<file path="src/rtl/pfb_pkg.sv">
// Shared types for the pixel frame buffer.
// Command encoding, controller states and an index-width helper.
package pfb_pkg;

  typedef enum logic [1:0] {
    CMD_NONE  = 2'b00,
    CMD_WRITE = 2'b01,
    CMD_READ  = 2'b10,
    CMD_CLEAR = 2'b11
  } cmd_e;

  typedef enum logic [1:0] {
    S_IDLE  = 2'b00,
    S_WRITE = 2'b01,
    S_READ  = 2'b10,
    S_CLEAR = 2'b11
  } state_e;

  // Never returns 0 so a single-entry range still gets a 1-bit index
  function automatic int idx_w(input int n);
    return (n > 1) ? $clog2(n) : 1;
  endfunction

endpackage

</file>
<file path="src/rtl/pixel_frame_buffer_if.sv">
// Command, write-stream and read-stream bundle of the frame buffer.
// master drives commands and streams in; slave is the buffer.
interface pixel_frame_buffer_if
  import pfb_pkg::*;
#(
  parameter int DATA_W = 8,
  parameter int CHAN_W = 2
);

  logic              start;
  cmd_e              cmd;
  logic              abort;
  logic              in_valid;
  logic [DATA_W-1:0] in_data;
  logic              in_ready;
  logic              out_valid;
  logic [DATA_W-1:0] out_data;
  logic              out_ready;
  logic [CHAN_W-1:0] out_chan;
  logic              out_last;
  logic              busy;
  logic              done;

  modport master (
    output start, cmd, abort,
    output in_valid, in_data,
    output out_ready,
    input  in_ready,
    input  out_valid, out_data,
    input  out_chan, out_last,
    input  busy, done
  );

  modport slave (
    input  start, cmd, abort,
    input  in_valid, in_data,
    input  out_ready,
    output in_ready,
    output out_valid, out_data,
    output out_chan, out_last,
    output busy, done
  );

endinterface

</file>
<file path="src/rtl/pfb_mem.sv">
// Single-port synchronous RAM, read-before-write, 1-cycle latency.
// Contents are deliberately not reset.
module pfb_mem #(
  parameter int DATA_W = 8,
  parameter int DEPTH  = 12,
  parameter int ADDR_W = 4
) (
  input  logic              clk,
  input  logic              i_we,
  input  logic [ADDR_W-1:0] i_addr,
  input  logic [DATA_W-1:0] i_wdata,
  output logic [DATA_W-1:0] o_rdata
);

  logic [DATA_W-1:0] r_mem [DEPTH];

  always_ff @(posedge clk) begin
    if (i_we) begin
      r_mem[i_addr] <= i_wdata;
    end
    o_rdata <= r_mem[i_addr];
  end

endmodule

</file>
<file path="src/rtl/pixel_frame_buffer.sv">
// Frame buffer controller: streamed write, streamed read, clear.
// Reads re-address the RAM every cycle so stalled data stays stable.
module pixel_frame_buffer
  import pfb_pkg::*;
#(
  parameter int DATA_W   = 8,
  parameter int IMG_W    = 2,
  parameter int IMG_H    = 2,
  parameter int CHANNELS = 3
) (
  input logic                 clk,
  input logic                 rst_n,
  pixel_frame_buffer_if.slave bus
);

  localparam int DEPTH  = IMG_W * IMG_H * CHANNELS;
  localparam int PTR_W  = idx_w(DEPTH);
  localparam int CHAN_W = idx_w(CHANNELS);

  localparam logic [PTR_W-1:0]  LAST_PTR  = PTR_W'(DEPTH - 1);
  localparam logic [CHAN_W-1:0] LAST_CHAN = CHAN_W'(CHANNELS - 1);

  state_e              r_state;
  logic [PTR_W-1:0]    r_ptr;
  logic [CHAN_W-1:0]   r_chan;
  logic                r_out_valid;
  logic                r_done;

  state_e              w_state_nxt;
  logic [PTR_W-1:0]    w_ptr_nxt;
  logic [CHAN_W-1:0]   w_chan_nxt;
  logic                w_ovld_nxt;
  logic                w_done_nxt;

  logic                w_we;
  logic [PTR_W-1:0]    w_addr;
  logic [DATA_W-1:0]   w_wdata;
  logic [DATA_W-1:0]   w_rdata;
  logic                w_last;
  logic                w_wr_hs;
  logic                w_rd_hs;

  pfb_mem #(
    .DATA_W (DATA_W),
    .DEPTH  (DEPTH),
    .ADDR_W (PTR_W)
  ) u_mem (
    .clk     (clk),
    .i_we    (w_we),
    .i_addr  (w_addr),
    .i_wdata (w_wdata),
    .o_rdata (w_rdata)
  );

  assign w_last  = (r_ptr == LAST_PTR);
  assign w_wr_hs = (r_state == S_WRITE) && bus.in_valid
                   && !bus.abort;
  assign w_rd_hs = (r_state == S_READ) && r_out_valid
                   && bus.out_ready && !bus.abort;

  always_comb begin
    w_state_nxt = r_state;
    w_ptr_nxt   = r_ptr;
    w_chan_nxt  = r_chan;
    w_ovld_nxt  = r_out_valid;
    w_done_nxt  = 1'b0;
    w_we        = 1'b0;
    w_addr      = r_ptr;
    w_wdata     = '0;
    unique case (r_state)
      S_IDLE: begin
        w_ptr_nxt  = '0;
        w_chan_nxt = '0;
        w_ovld_nxt = 1'b0;
        if (bus.start) begin
          unique case (bus.cmd)
            CMD_WRITE: w_state_nxt = S_WRITE;
            CMD_READ:  w_state_nxt = S_READ;
            CMD_CLEAR: w_state_nxt = S_CLEAR;
            CMD_NONE:  w_state_nxt = S_IDLE;
          endcase
        end
      end
      S_WRITE: begin
        if (bus.abort) begin
          w_state_nxt = S_IDLE;
          w_ptr_nxt   = '0;
        end else if (w_wr_hs) begin
          w_we    = 1'b1;
          w_wdata = bus.in_data;
          if (w_last) begin
            w_state_nxt = S_IDLE;
            w_ptr_nxt   = '0;
            w_done_nxt  = 1'b1;
          end else begin
            w_ptr_nxt = r_ptr + 1'b1;
          end
        end
      end
      S_READ: begin
        if (bus.abort) begin
          w_state_nxt = S_IDLE;
          w_ptr_nxt   = '0;
          w_chan_nxt  = '0;
          w_ovld_nxt  = 1'b0;
        end else begin
          // First READ cycle fetches word 0; it is valid next cycle
          w_ovld_nxt = 1'b1;
          if (w_rd_hs) begin
            if (w_last) begin
              w_state_nxt = S_IDLE;
              w_ptr_nxt   = '0;
              w_chan_nxt  = '0;
              w_ovld_nxt  = 1'b0;
              w_done_nxt  = 1'b1;
            end else begin
              w_ptr_nxt  = r_ptr + 1'b1;
              w_addr     = r_ptr + 1'b1;
              w_chan_nxt = (r_chan == LAST_CHAN) ? '0
                           : r_chan + 1'b1;
            end
          end
        end
      end
      S_CLEAR: begin
        if (bus.abort) begin
          w_state_nxt = S_IDLE;
          w_ptr_nxt   = '0;
        end else begin
          w_we = 1'b1;
          if (w_last) begin
            w_state_nxt = S_IDLE;
            w_ptr_nxt   = '0;
            w_done_nxt  = 1'b1;
          end else begin
            w_ptr_nxt = r_ptr + 1'b1;
          end
        end
      end
    endcase
  end

  always_ff @(posedge clk or negedge rst_n) begin
    if (!rst_n) begin
      r_state     <= S_IDLE;
      r_ptr       <= '0;
      r_chan      <= '0;
      r_out_valid <= 1'b0;
      r_done      <= 1'b0;
    end else begin
      r_state     <= w_state_nxt;
      r_ptr       <= w_ptr_nxt;
      r_chan      <= w_chan_nxt;
      r_out_valid <= w_ovld_nxt;
      r_done      <= w_done_nxt;
    end
  end

  assign bus.in_ready  = (r_state == S_WRITE) && !bus.abort;
  assign bus.out_valid = r_out_valid;
  assign bus.out_data  = r_out_valid ? w_rdata : '0;
  assign bus.out_chan  = r_out_valid ? r_chan : '0;
  assign bus.out_last  = r_out_valid && w_last;
  assign bus.busy      = (r_state != S_IDLE);
  assign bus.done      = r_done;

endmodule

</file>
<file path="src/flat_wrapper.sv">
// flat-port wrapper written by rule: the top's interface ports become plain ports
module pixel_frame_buffer_flat import pfb_pkg::*;
#(
  parameter int DATA_W   = 8,
  parameter int IMG_W    = 2,
  parameter int IMG_H    = 2,
  parameter int CHANNELS = 3
)
  (clk, rst_n, bus_start, bus_cmd, bus_abort, bus_in_valid, bus_in_data, bus_out_ready, bus_in_ready, bus_out_valid, bus_out_data, bus_out_chan, bus_out_last, bus_busy, bus_done);
  pixel_frame_buffer_if #(.DATA_W(DATA_W), .CHAN_W(2)) bus_i ();
  input logic clk;
  input logic rst_n;
  input wire logic [$bits(bus_i.start)-1:0] bus_start;
  input wire logic [$bits(bus_i.cmd)-1:0] bus_cmd;
  input wire logic [$bits(bus_i.abort)-1:0] bus_abort;
  input wire logic [$bits(bus_i.in_valid)-1:0] bus_in_valid;
  input wire logic [$bits(bus_i.in_data)-1:0] bus_in_data;
  input wire logic [$bits(bus_i.out_ready)-1:0] bus_out_ready;
  output wire logic [$bits(bus_i.in_ready)-1:0] bus_in_ready;
  output wire logic [$bits(bus_i.out_valid)-1:0] bus_out_valid;
  output wire logic [$bits(bus_i.out_data)-1:0] bus_out_data;
  output wire logic [$bits(bus_i.out_chan)-1:0] bus_out_chan;
  output wire logic [$bits(bus_i.out_last)-1:0] bus_out_last;
  output wire logic [$bits(bus_i.busy)-1:0] bus_busy;
  output wire logic [$bits(bus_i.done)-1:0] bus_done;
  assign bus_i.start = bus_start;
  assign bus_i.cmd = bus_cmd;
  assign bus_i.abort = bus_abort;
  assign bus_i.in_valid = bus_in_valid;
  assign bus_i.in_data = bus_in_data;
  assign bus_i.out_ready = bus_out_ready;
  assign bus_in_ready = bus_i.in_ready;
  assign bus_out_valid = bus_i.out_valid;
  assign bus_out_data = bus_i.out_data;
  assign bus_out_chan = bus_i.out_chan;
  assign bus_out_last = bus_i.out_last;
  assign bus_busy = bus_i.busy;
  assign bus_done = bus_i.done;
  pixel_frame_buffer #(.DATA_W(DATA_W), .IMG_W(IMG_W), .IMG_H(IMG_H), .CHANNELS(CHANNELS)) u_core (.clk(clk), .rst_n(rst_n), .bus(bus_i));
endmodule
</file>
<file path="config.mk">
export PLATFORM = ihp-sg13g2
export DESIGN_NAME = pixel_frame_buffer_flat
export DESIGN_NICKNAME = d
export VERILOG_FILES = /design/src/rtl/pfb_pkg.sv /design/src/rtl/pixel_frame_buffer_if.sv /design/src/rtl/pfb_mem.sv /design/src/rtl/pixel_frame_buffer.sv /design/src/flat_wrapper.sv
export SDC_FILE = /design/constraint.sdc
export NUM_CORES = 1
export LEC_CHECK = 0
export BUFFER_PORTS_ARGS = -buffer_cell sg13g2_buf_2
export CAP_MARGIN = 40
export CORE_ASPECT_RATIO = 0.9
export CORE_MARGIN = 24
export CORE_UTILIZATION = 54
export DETAILED_ROUTE_END_ITERATION = 8
export PLACE_DENSITY = 0.89
export SETUP_SLACK_MARGIN = 0.2
export SYNTH_ARGS = -nofsm -noshare
export SYNTH_HDL_FRONTEND = slang
export SYNTH_HIERARCHICAL = 1
export SYNTH_SLANG_ARGS = --single-unit
export TNS_END_PERCENT = 5
</file>
<file path="constraint.sdc">
create_clock -name clk -period 1.4 [get_ports clk]
set_input_delay 0.07 -clock clk [delete_from_list [all_inputs] [get_ports clk]]
set_output_delay 0.07 -clock clk [all_outputs]
set_load 0.01 [all_outputs]
</file>
==> run summary, run 1 <==
Pre-Repair DR Iteration Count - 4
Area Growth Syn to Fin - 31.4%
Die Wd - 193 microns
TAP cells - 0
Critical Path End Type - flop
Yosys top cell area share - 54.8%
Latest clock arrival within the worst-skew pair - 0.36 ns
Clock Sinks - 114
Peak Freq - 645 MHz
Post-route cell area - 0.0134 sq mm
Core Area - 0.0180 sq mm
Worst Reg-to-Reg Cells - 11
Gr usage total - 8.03%
Top-Level Pins - 31
CTS tree - built
Total power - 9.72 mW
Initial Utilization - 56.5%
Clock Skews - 0.00800 ns
DR vias/cell - 6.11
CTS root buffer - buf_8
Cell area after synthesis - 0.0102 sq mm
Vias - 3911
First-pass GRT wire length - 30600 microns
Clock Path Buffers - 3
Pins Over Slew Limit - 0
#FFs+latches synth - 114
Post-place setup slack - -0.145 ns
Placement-stage cell area - 0.0115 sq mm
Yosys warns - 5
Clock-pin slew on the worst setup and hold paths - 0.03 ns
FP Rows - 33
Hpwl dp - 13300 microns
Layout fillers - 651
Multi-input logic area - 0.00406 sq mm
Post-route ant nets - 0
Pin count of the biggest net entering global routing - 17
P_leak - 423 nW
Routability cong. - 0.460
Pwr Density - 726 mW/mm^2
Critical Path AT - 1.78 ns
Final worst setup slack - -0.151 ns
CP required - 1.63 ns
Largest cells by area after synthesis - dfrbpq_1 55%, mux2_1 25%, mux4_1 6.0%, buf_8 2.8%, and2_1 1.6%
Mapped Cells - 401
Vias in the first global route - 4140
Count leader, synth - mux2_1
Register area - 0.00559 sq mm
Register area share after synthesis - 54.8%
Final wirelength - 20500 microns
# nets final - 643
Crit path max fanout - 8
Global route overflow - 0
Initial antenna violation count - 0
Synth cell count leaders - 139 x mux2_1, 114 x dfrbpq_1, 18 x and2_1
RSZ-0062 raised after global routing - yes
Hold Crit Class - primary input to flop
Maxcap violations - 0
IO buf count - 30
Tmin final - 1.55 ns
Mean Syn Cell Area - 25.4 sq um
Die Ht - 178 microns
Fraction of layout cells with a size suffix above 1 - 22.8%
Yosys cell types - 31
H-tree depth - 5
CTS Buf Count - 49
Slew HR - 87.4%
VDD IR max - 0.00683 V
Pins over their fanout limit - 1
Status - finished, violations left
# setup viols final - 104
CP startpoint kind - flop
Top_reg_cell synth - dfrbpq_1
Area leader, netlist - dfrbpq_1
WL/cell - 32.1 microns
Hold Path Depth - 3
Crit path kind - flop to flop
First-iteration detailed-routing DRC count - 302
Worst-margin pin slew - 0.315 ns
Ant. Diodes - 0
Hold violation count in the final report - 0
Post-route DRC - 0
Failing checks - max-fanout violations, negative setup slack
Final Cycle Share - 111%
Die area - 0.0344 sq mm
state kept, by name (all words and copies together), names as in the netlist:
signal and count:
u_core/u_mem/r_mem 96, u_core/bus.out_valid 1, u_core/bus.done 1, u_core/u_mem/o_rdata 8, u_core/r_chan 2, u_core/r_state 2
u_core/r_ptr 4
per-layer routing:
layer	global-route usage, %	vias up	wire [microns]
Metal2	20.6	1887	11400
Metal3	12.3	116	8610
Metal1	-	1908	-
Metal4	0.131	0	552
Metal5	0	-	0
logic make-up after synthesis:
logic type,Yosys count,synth area share (%)
other cells,1,0.0712
flops,114,54.8
simple gates,73,6.87
buf+inv,40,5.77
compound gates,17,1.60
mux,155,30.7
xor+xnor,1,0.142
layout by cell type, fill, tap and decap left out, drive strengths merged:
| master | count |
|---|---|
| xnor2 | 1 |
| nor4 | 3 |
| or2 | 1 |
| dfrbpq | 114 |
| mux2 | 139 |
| nand2b | 6 |
| buf | 150 |
| and2 | 18 |
| o21ai | 8 |
| tiehi | 104 |
| nor3 | 6 |
| nand4 | 2 |
| dlygate4sd3 | 6 |
| inv | 20 |
| nor2b | 4 |
| nand2 | 6 |
| mux4 | 16 |
| and4 | 1 |
| nand3b | 2 |
| a21o | 2 |
| a21oi | 6 |
| nor2 | 17 |
| a22oi | 1 |
| nand3 | 7 |
what timing repair did:
action                                  in CTS  in global routing
resized for setup                           20                  9
hold buffers                                 6                  0
setup buffers                                8                  2
endpoints found under the hold margin        5                  0
endpoints found under the setup margin     106                118
pin swaps                                    6                 11
worst max-delay path, stage by stage (launching register included):
cell and delay (ns):
dfrbpq_2 0.20, nand4_1 0.15, buf_1 0.12, nand2_2 0.04, mux2_2 0.15, buf_8 0.10, nand3b_1 0.10, buf_1 0.10
buf_2 0.09, nor2_2 0.09, buf_8 0.11, mux2_1 0.17
cell type report:
type	instances	share of cell area (%)
clock buffers	50	11.3
clock inverters	14	0.569
inverters	6	0.257
multi-input cells	246	30.3
flip-flops and latches	114	41.8
tie cells	104	5.64
repair buffers	106	10.2
metrics by stage:
step / instances / utilization, % / hold slack, ns / setup TNS [ns]
CTS: 638 / 74.0 / 0.0240 / -4.37
detailed placement: 560 / 63.9 / 0.251 / -7.26
finish: 640 / 74.3 / 0.0470 / -10.46
global placement: 560 / 63.9 / 0.246 / -1.64
floorplan: 504 / - / 0.123 / -3.15
global route: 640 / 74.3 / 0.0373 / -19.29
final timing paths:
path                                            from                   endpoint  slack [ns]
setup / recovery                     u_core/r_ptr[0]   u_core/u_mem/r_mem[9][6]       -0.15
hold / removal                        bus_in_data[7]   u_core/u_mem/r_mem[2][7]        0.05
setup reg to reg                     u_core/r_ptr[0]   u_core/u_mem/r_mem[9][6]       -0.15
hold reg to reg            u_core/u_mem/r_mem[11][7]  u_core/u_mem/r_mem[11][7]        0.31
max in group asynchronous                      rst_n            u_core/r_ptr[2]        0.82
min in group asynchronous                      rst_n          u_core/r_state[1]        0.26
power by group:
group / total (mW) / switching (mW) / internal [mW]
clock: 4.77 / 1.35 / 3.42
combinational: 0.444 / 0.214 / 0.231
sequential: 4.51 / 0.0218 / 4.48
Note: power is estimated with default switching activity, not from simulation.
==> run 2, diff against run 1 <==
--- a/config.mk
+++ b/config.mk
@@ -9,9 +9,9 @@
 export CAP_MARGIN = 40
 export CORE_ASPECT_RATIO = 0.9
 export CORE_MARGIN = 24
-export CORE_UTILIZATION = 54
+export CORE_UTILIZATION = 60
 export DETAILED_ROUTE_END_ITERATION = 8
-export PLACE_DENSITY = 0.89
+export PLACE_DENSITY = 0.94
 export SETUP_SLACK_MARGIN = 0.2
 export SYNTH_ARGS = -nofsm -noshare
 export SYNTH_HDL_FRONTEND = slang
==> constraint.sdc (replaced) <==
create_clock -name clk -period 1.82 [get_ports clk]
set_input_delay 0.091 -clock clk [delete_from_list [all_inputs] [get_ports clk]]
set_output_delay 0.091 -clock clk [all_outputs]
set_load 0.01 [all_outputs]
==> run 2 against run 1 <==
Against the previous run: the flow finishes with violations (max-fanout violations); total power down 39%; worst hold slack worse by 0.017 ns; register-to-register slack better by 0.25 ns; largest cell class unchanged; highest routed layer is now Metal5.
==> run summary, run 2 (synthesized netlist as in run 1, its figures left out) <==
Initial Utilization - 61.4% (was 56.5%)
H-tree depth - 5 (unchanged)
CP startpoint kind - flop (unchanged)
Hold violation count in the final report - 0 (unchanged)
Worst-margin pin slew - 0.308 ns (was 0.315 ns)
Latest clock arrival within the worst-skew pair - 0.43 ns (was 0.36 ns)
Die Wd - 185 microns (was 193 microns)
Maxcap violations - 0 (unchanged)
Post-route ant nets - 0 (unchanged)
Placed Cells incl. Taps - 543 (was 560)
Max FFs per register - 96 (unchanged)
CTS tree - built (unchanged)
First-iteration detailed-routing DRC count - 230 (was 302)
Routability cong. - 0.455 (was 0.460)
Ant. Diodes - 0 (unchanged)
VDD IR max - 0.00548 V (was 0.00683 V)
Vias - 3784 (was 3911)
Final Cycle Share - 94.5% (was 111%)
Clock Sinks - 114 (unchanged)
RSZ-0062 raised after global routing - yes (unchanged)
Worst Reg-to-Reg Cells - 8 (was 11)
P_leak - 362 nW (was 423 nW)
IO buf count - 30 (unchanged)
# setup viols final - 0 (was 104)
DR vias/cell - 6.01 (was 6.11)
Crit path max fanout - 8 (unchanged)
Clock-pin slew on the worst setup and hold paths - 0.04 ns (was 0.03 ns)
Top-Level Pins - 31 (unchanged)
Fin Setup TNS - 0 ns (was -10.46 ns)
Die Ht - 172 microns (was 178 microns)
Hold Crit Class - primary input to flop (unchanged)
Status - finished, violations left (unchanged)
Post-place setup slack - 0.0275 ns (was -0.145 ns)
Final core utilization - 74.4% (was 74.3%)
CTS root buffer - buf_4 (was buf_8)
First-pass GRT wire length - 28700 microns (was 30600 microns)
WL/cell - 30.3 microns (was 32.1 microns)
Commonest non-fill, non-tap cell in the layout - mux2_1 (unchanged)
Area Growth Syn to Fin - 21.3% (was 31.4%)
Initial antenna violation count - 0 (unchanged)
Slew HR - 87.7% (was 87.4%)
TAP cells - 0 (unchanged)
Critical Path AT - 2.02 ns (was 1.78 ns)
Peak Freq - 582 MHz (was 645 MHz)
Hold Slack - 0.0300 ns (was 0.0470 ns)
Largest regs - u_core/u_mem/r_mem: 96 flops, u_core/u_mem/o_rdata: 8 flops, u_core/r_ptr: 4 flops (unchanged)
Final wirelength - 19100 microns (was 20500 microns)
Pins Over Slew Limit - 0 (unchanged)
Pre-Repair DR Iteration Count - 4 (unchanged)
# nets final - 634 (was 643)
Failing checks - max-fanout violations (was max-fanout violations, negative setup slack)
CP required - 2.12 ns (was 1.63 ns)
Non-Filler Instances - 630 (was 640)
Crit path kind - flop to flop (unchanged)
Core Area - 0.0166 sq mm (was 0.0180 sq mm)
Vias in the first global route - 4048 (was 4140)
Hold Path Depth - 3 (unchanged)
Gr usage total - 8.15% (was 8.03%)
Fraction of layout cells with a size suffix above 1 - 18.9% (was 22.8%)
Pins over their fanout limit - 1 (unchanged)
CTS Buf Count - 49 (unchanged)
Hpwl dp - 12300 microns (was 13300 microns)
Layout fillers - 605 (was 651)
Die area - 0.0318 sq mm (was 0.0344 sq mm)
Clock Skews - 0.0114 ns (was 0.00800 ns)
Global route overflow - 0 (unchanged)
Top reg by flops - u_core/u_mem/r_mem (unchanged)
Final worst setup slack - 0.101 ns (was -0.151 ns)
Post-route DRC - 0 (unchanged)
Pin count of the biggest net entering global routing - 17 (unchanged)
Tmin final - 1.72 ns (was 1.55 ns)
FP Rows - 32 (was 33)
Clock Path Buffers - 3 (unchanged)
Pwr Density - 480 mW/mm^2 (was 726 mW/mm^2)
Critical Path End Type - flop (unchanged)
Commonest non-fill, non-tap cells in the layout - 138 x mux2_1, 111 x dfrbpq_1, 104 x tiehi (was 138 x mux2_1, 110 x dfrbpq_1, 104 x tiehi)
## run 2: where the power goes
| part | switching, mW | internal, mW |
|---|---|---|
| clock | 0.826 | 1.33 |
| sequential | 0.0164 | 3.44 |
| combinational | 0.158 | 0.163 |
## run 2: path summary, 6_finish.rpt
kind                                     startpoint  slack (ns)                       end
setup / recovery                    u_core/r_ptr[1]        0.10  u_core/u_mem/r_mem[4][6]
hold / removal                       bus_in_data[7]        0.03  u_core/u_mem/r_mem[1][7]
setup reg to reg                    u_core/r_ptr[1]        0.10  u_core/u_mem/r_mem[4][6]
hold reg to reg            u_core/u_mem/r_mem[8][5]        0.32  u_core/u_mem/r_mem[8][5]
max in group asynchronous                     rst_n        1.30          u_core/r_chan[0]
min in group asynchronous                     rst_n        0.22           u_core/r_ptr[1]
## run 2: layout make-up
cell class | count | area, sq um | share of cell area, %
sequential | 114 | 5590 | 45.2
inverter | 6 | 32.7 | 0.264
clock inverter | 14 | 76.2 | 0.617
tie | 104 | 755 | 6.11
clock buffer | 49 | 856 | 6.93
timing repair buffer | 97 | 1010 | 8.13
multi-input combinational | 246 | 4040 | 32.7
## run 2: metrics by stage
| step | power (mW) | instance area, sq um |
|---|---|---|
| after global routing | 6.09 | 12400 |
| after CTS | 5.89 | 12200 |
| after global placement | 3.75 | 11000 |
| final | 5.93 | 12400 |
| after floorplan | 3.72 | 10900 |
| after detailed placement | 3.76 | 11000 |
## run 2: what timing repair did
item / 4_1_cts / 5_1_grt
pin swaps: 2 / 6
gates resized for setup: 6 / 20
endpoints found under the hold margin: 30 / 0
setup buffers: 7 / 6
setup endpoints to repair: 65 / 104
hold buffers: 11 / 0
## run 2: critical path: stages, from the launching register on
cell      delay [ns]
dfrbpq_2        0.23
nand2_2         0.08
nor4_2          0.22
nand2_1         0.10
xnor2_1         0.21
nand2b_2        0.21
nor3_2          0.14
buf_4           0.19
mux2_1          0.20
## run 2: metal layers
layer / vias to the layer above / wire length [microns] / GRT usage [%] / share of wire [%]
Metal1: 1883 / - / - / -
Metal2: 1745 / 10500 / 21.2 / 55
Metal3: 154 / 7560 / 11.9 / 40
Metal4: 2 / 1050 / 0.660 / 5.5
Metal5: - / 3 / 0 / 0.016
==> run 3, diff against run 2 <==
--- a/config.mk
+++ b/config.mk
@@ -8,7 +8,7 @@
 export BUFFER_PORTS_ARGS = -buffer_cell sg13g2_buf_2
 export CAP_MARGIN = 40
 export CORE_ASPECT_RATIO = 0.9
-export CORE_MARGIN = 24
+export CORE_MARGIN = 20
 export CORE_UTILIZATION = 60
 export DETAILED_ROUTE_END_ITERATION = 8
 export PLACE_DENSITY = 0.94
==> run 3 against run 2 <==
Against the previous run: worst hold slack worse by 0.020 ns; critical path type unchanged; global-route usage up 0.45 points; register-to-register slack better by 0.09 ns; largest cell class unchanged; the flow still finishes with violations (max-fanout violations).
==> run summary, run 3 (synthesized netlist as in run 1, its figures left out) <==
Sequential share of power - 58.5% (was 58.3%)
Clock Skews - 0.0145 ns (was 0.0114 ns)
Placement-stage cell area - 0.0110 sq mm (about the same)
Crit path max fanout - 8 (unchanged)
VDD IR max - 0.00471 V (was 0.00548 V)
Status - finished, violations left (unchanged)
Final core utilization - 77.7% (was 74.4%)
Worst-margin pin slew - 0.342 ns (was 0.308 ns)
IO buf count - 30 (unchanged)
# nets final - 637 (was 634)
Vias in the first global route - 3940 (was 4048)
Maxcap violations - 0 (unchanged)
CTS Buf Count - 49 (unchanged)
Largest regs - u_core/u_mem/r_mem: 96 flops, u_core/u_mem/o_rdata: 8 flops, u_core/r_ptr: 4 flops (unchanged)
Pre-Repair DR Iteration Count - 4 (unchanged)
Worst stage delay on the critical path - 0.22 ns (was 0.23 ns)
Peak Freq - 614 MHz (was 582 MHz)
Latest clock arrival within the worst-skew pair - 0.43 ns (about the same)
Post-route cell area - 0.0125 sq mm (was 0.0124 sq mm)
CP Depth - 8 (unchanged)
Die Wd - 177 microns (was 185 microns)
Vias - 3695 (was 3784)
Crit path kind - flop to flop (unchanged)
H-tree depth - 5 (unchanged)
Combinational share of power - 5.4% (about the same)
Global route overflow - 0 (unchanged)
Critical path origin - u_core/bus.out_valid (was u_core/r_ptr[1])
Clock Sinks - 114 (unchanged)
Commonest non-fill, non-tap cells in the layout - 138 x mux2_1, 111 x dfrbpq_1, 104 x tiehi (unchanged)
Pins over their fanout limit - 1 (unchanged)
Clock Path Buffers - 3 (unchanged)
Fraction of layout cells with a size suffix above 1 - 19.3% (was 18.9%)
Placed Cells incl. Taps - 542 (was 543)
Die Ht - 164 microns (was 172 microns)
Pin count of the biggest net entering global routing - 17 (unchanged)
Post-route ant nets - 0 (unchanged)
Commonest non-fill, non-tap cell in the layout - mux2_1 (unchanged)
Multi-input logic area - 0.00404 sq mm (unchanged)
Total power - 5.90 mW (was 5.93 mW)
Area Growth Syn to Fin - 22.2% (was 21.3%)
Net Sw Frac - 16.5% (was 16.9%)
Hold Crit Class - primary input to flop (unchanged)
Fin Setup TNS - 0 ns (unchanged)
Hold violation count in the final report - 0 (unchanged)
Hold Slack - 0.0102 ns (was 0.0300 ns)
Top-Level Pins - 31 (unchanged)
DR vias/cell - 5.84 (was 6.01)
Pwr Density - 474 mW/mm^2 (was 480 mW/mm^2)
Gr usage total - 8.60% (was 8.15%)
CP startpoint kind - flop (unchanged)
Worst Path Buf+Inv - 2 (was 1)
Final wirelength - 18200 microns (was 19100 microns)
Post-place setup slack - 0.0564 ns (was 0.0275 ns)
Top reg by flops - u_core/u_mem/r_mem (unchanged)
Pins Over Slew Limit - 0 (unchanged)
TAP cells - 0 (unchanged)
CP required - 2.12 ns (about the same)
RR Startpoint - u_core/bus.out_valid (was u_core/r_ptr[1])
Crit-path most repeated cell - nor4_2
Tmin final - 1.63 ns (was 1.72 ns)
Worst path cell trace - nand2_2 > nor4_2 > nand2_1 > xnor2_1 > buf_2 > nor4_2 > buf_8 > mux2_1 (was nand2_2 > nor4_2 > nand2_1 > xnor2_1 > nand2b_2 > nor3_2 > buf_4 > mux2_1)
# setup viols final - 0 (unchanged)
P_leak - 320 nW (was 362 nW)
Core Area - 0.0160 sq mm (was 0.0166 sq mm)
Hpwl dp - 12000 microns (was 12300 microns)
WL/cell - 28.7 microns (was 30.3 microns)
Worst Reg-to-Reg Cells - 8 (unchanged)
Non-Filler Instances - 633 (was 630)
Critical Path AT - 1.93 ns (was 2.02 ns)
Final Cycle Share - 89.5% (was 94.5%)
Final worst setup slack - 0.190 ns (was 0.101 ns)
CTS root buffer - buf_4 (unchanged)
Layout fillers - 569 (was 605)
Register area - 0.00559 sq mm (unchanged)
First-pass GRT wire length - 27600 microns (was 28700 microns)
Routability cong. - 0.484 (was 0.455)
Clock-pin slew on the worst setup and hold paths - 0.04 ns (about the same)
End of the critical path - u_core/u_mem/r_mem[0][1] (was u_core/u_mem/r_mem[4][6])
Initial Utilization - 63.6% (was 61.4%)
Failing checks - max-fanout violations (unchanged)
Post-route DRC - 0 (unchanged)
FP Rows - 31 (was 32)
Slew HR - 86.4% (was 87.7%)
Internal power - 4.93 mW (about the same)
Critical Path End Type - flop (unchanged)
Max FFs per register - 96 (unchanged)
Critical-path top delay cell - nor4_2 (was dfrbpq_2)
RSZ-0062 raised after global routing - yes (unchanged)
Die area - 0.0290 sq mm (was 0.0318 sq mm)
CP top delay family - simple AND/OR/NAND/NOR gates (unchanged)
Switching pwr - 0.971 mW (was 1.00 mW)
Initial antenna violation count - 0 (unchanged)
Ant. Diodes - 0 (unchanged)
Reg2reg end - u_core/u_mem/r_mem[0][1] (was u_core/u_mem/r_mem[4][6])
Clock Power Share - 36.0% (was 36.3%)
CTS tree - built (unchanged)
First-iteration detailed-routing DRC count - 171 (was 230)
R2r setup slk - 0.19 ns (was 0.10 ns)
run 3: changes by cell type in the layout (fill, tap and decap cells not counted):
cell	change
buf_1	-2
buf_8	+2
nand2b_2	-2
buf_4	+3
buf_2	-3
dlygate4sd3_1	+3
nor2_1	-3
nor2_2	+3
nand2b_1	+2
run 3: layout make-up:
cell class,instances,area share (%)
Sequential cell,114,44.9
Multi-Input combinational cell,246,32.5
Timing Repair Buffer,100,8.86
Clock buffer,49,6.88
Tie cell,104,6.06
Clock inverter,14,0.612
Inverter,6,0.262
run 3: worst min-delay path, cell delays in order:
cell and delay, ns:
buf_2 0.06, nand2b_2 0.10, buf_1 0.09, o21ai_1 0.06
run 3: worst min-delay path by stage:
stage               startpoint           endpoint  depth (start not counted)
global route         bus_abort  u_core/r_state[1]                          4
global placement    bus_cmd[0]  u_core/r_state[0]                          3
CTS                  bus_abort  u_core/r_state[1]                          4
floorplan            bus_abort    u_core/r_ptr[2]                          1
finish               bus_abort  u_core/r_state[1]                          4
detailed placement  bus_cmd[1]  u_core/r_state[1]                          3
run 3: metal layers:
| metal | vias up | share of wire, % | wire (microns) | track usage [%] |
|---|---|---|---|---|
| Metal5 | - | 0 | 0 | 0 |
| Metal4 | 0 | 2.4 | 444 | 0 |
| Metal3 | 109 | 43 | 7860 | 13.6 |
| Metal2 | 1693 | 54 | 9900 | 21.7 |
| Metal1 | 1893 | - | - | - |
run 3: power groups by stage:
stage | Clock [mW] | Sequential (mW) | Combinational, mW
finish | 2.13 | 3.46 | 0.320
global route | 2.27 | 3.45 | 0.345
CTS | 2.13 | 3.45 | 0.295
detailed placement | 0 | 3.49 | 0.271
global placement | 0 | 3.49 | 0.262
floorplan | 0 | 3.48 | 0.235
run 3: what timing repair did:
item / CTS / global route
endpoints found under the hold margin: 33 / 0
setup endpoints to repair: 89 / 104
resized for setup: 10 / 21
setup buffers: 5 / 9
hold buffers: 14 / 0
pin swaps: 4 / 6
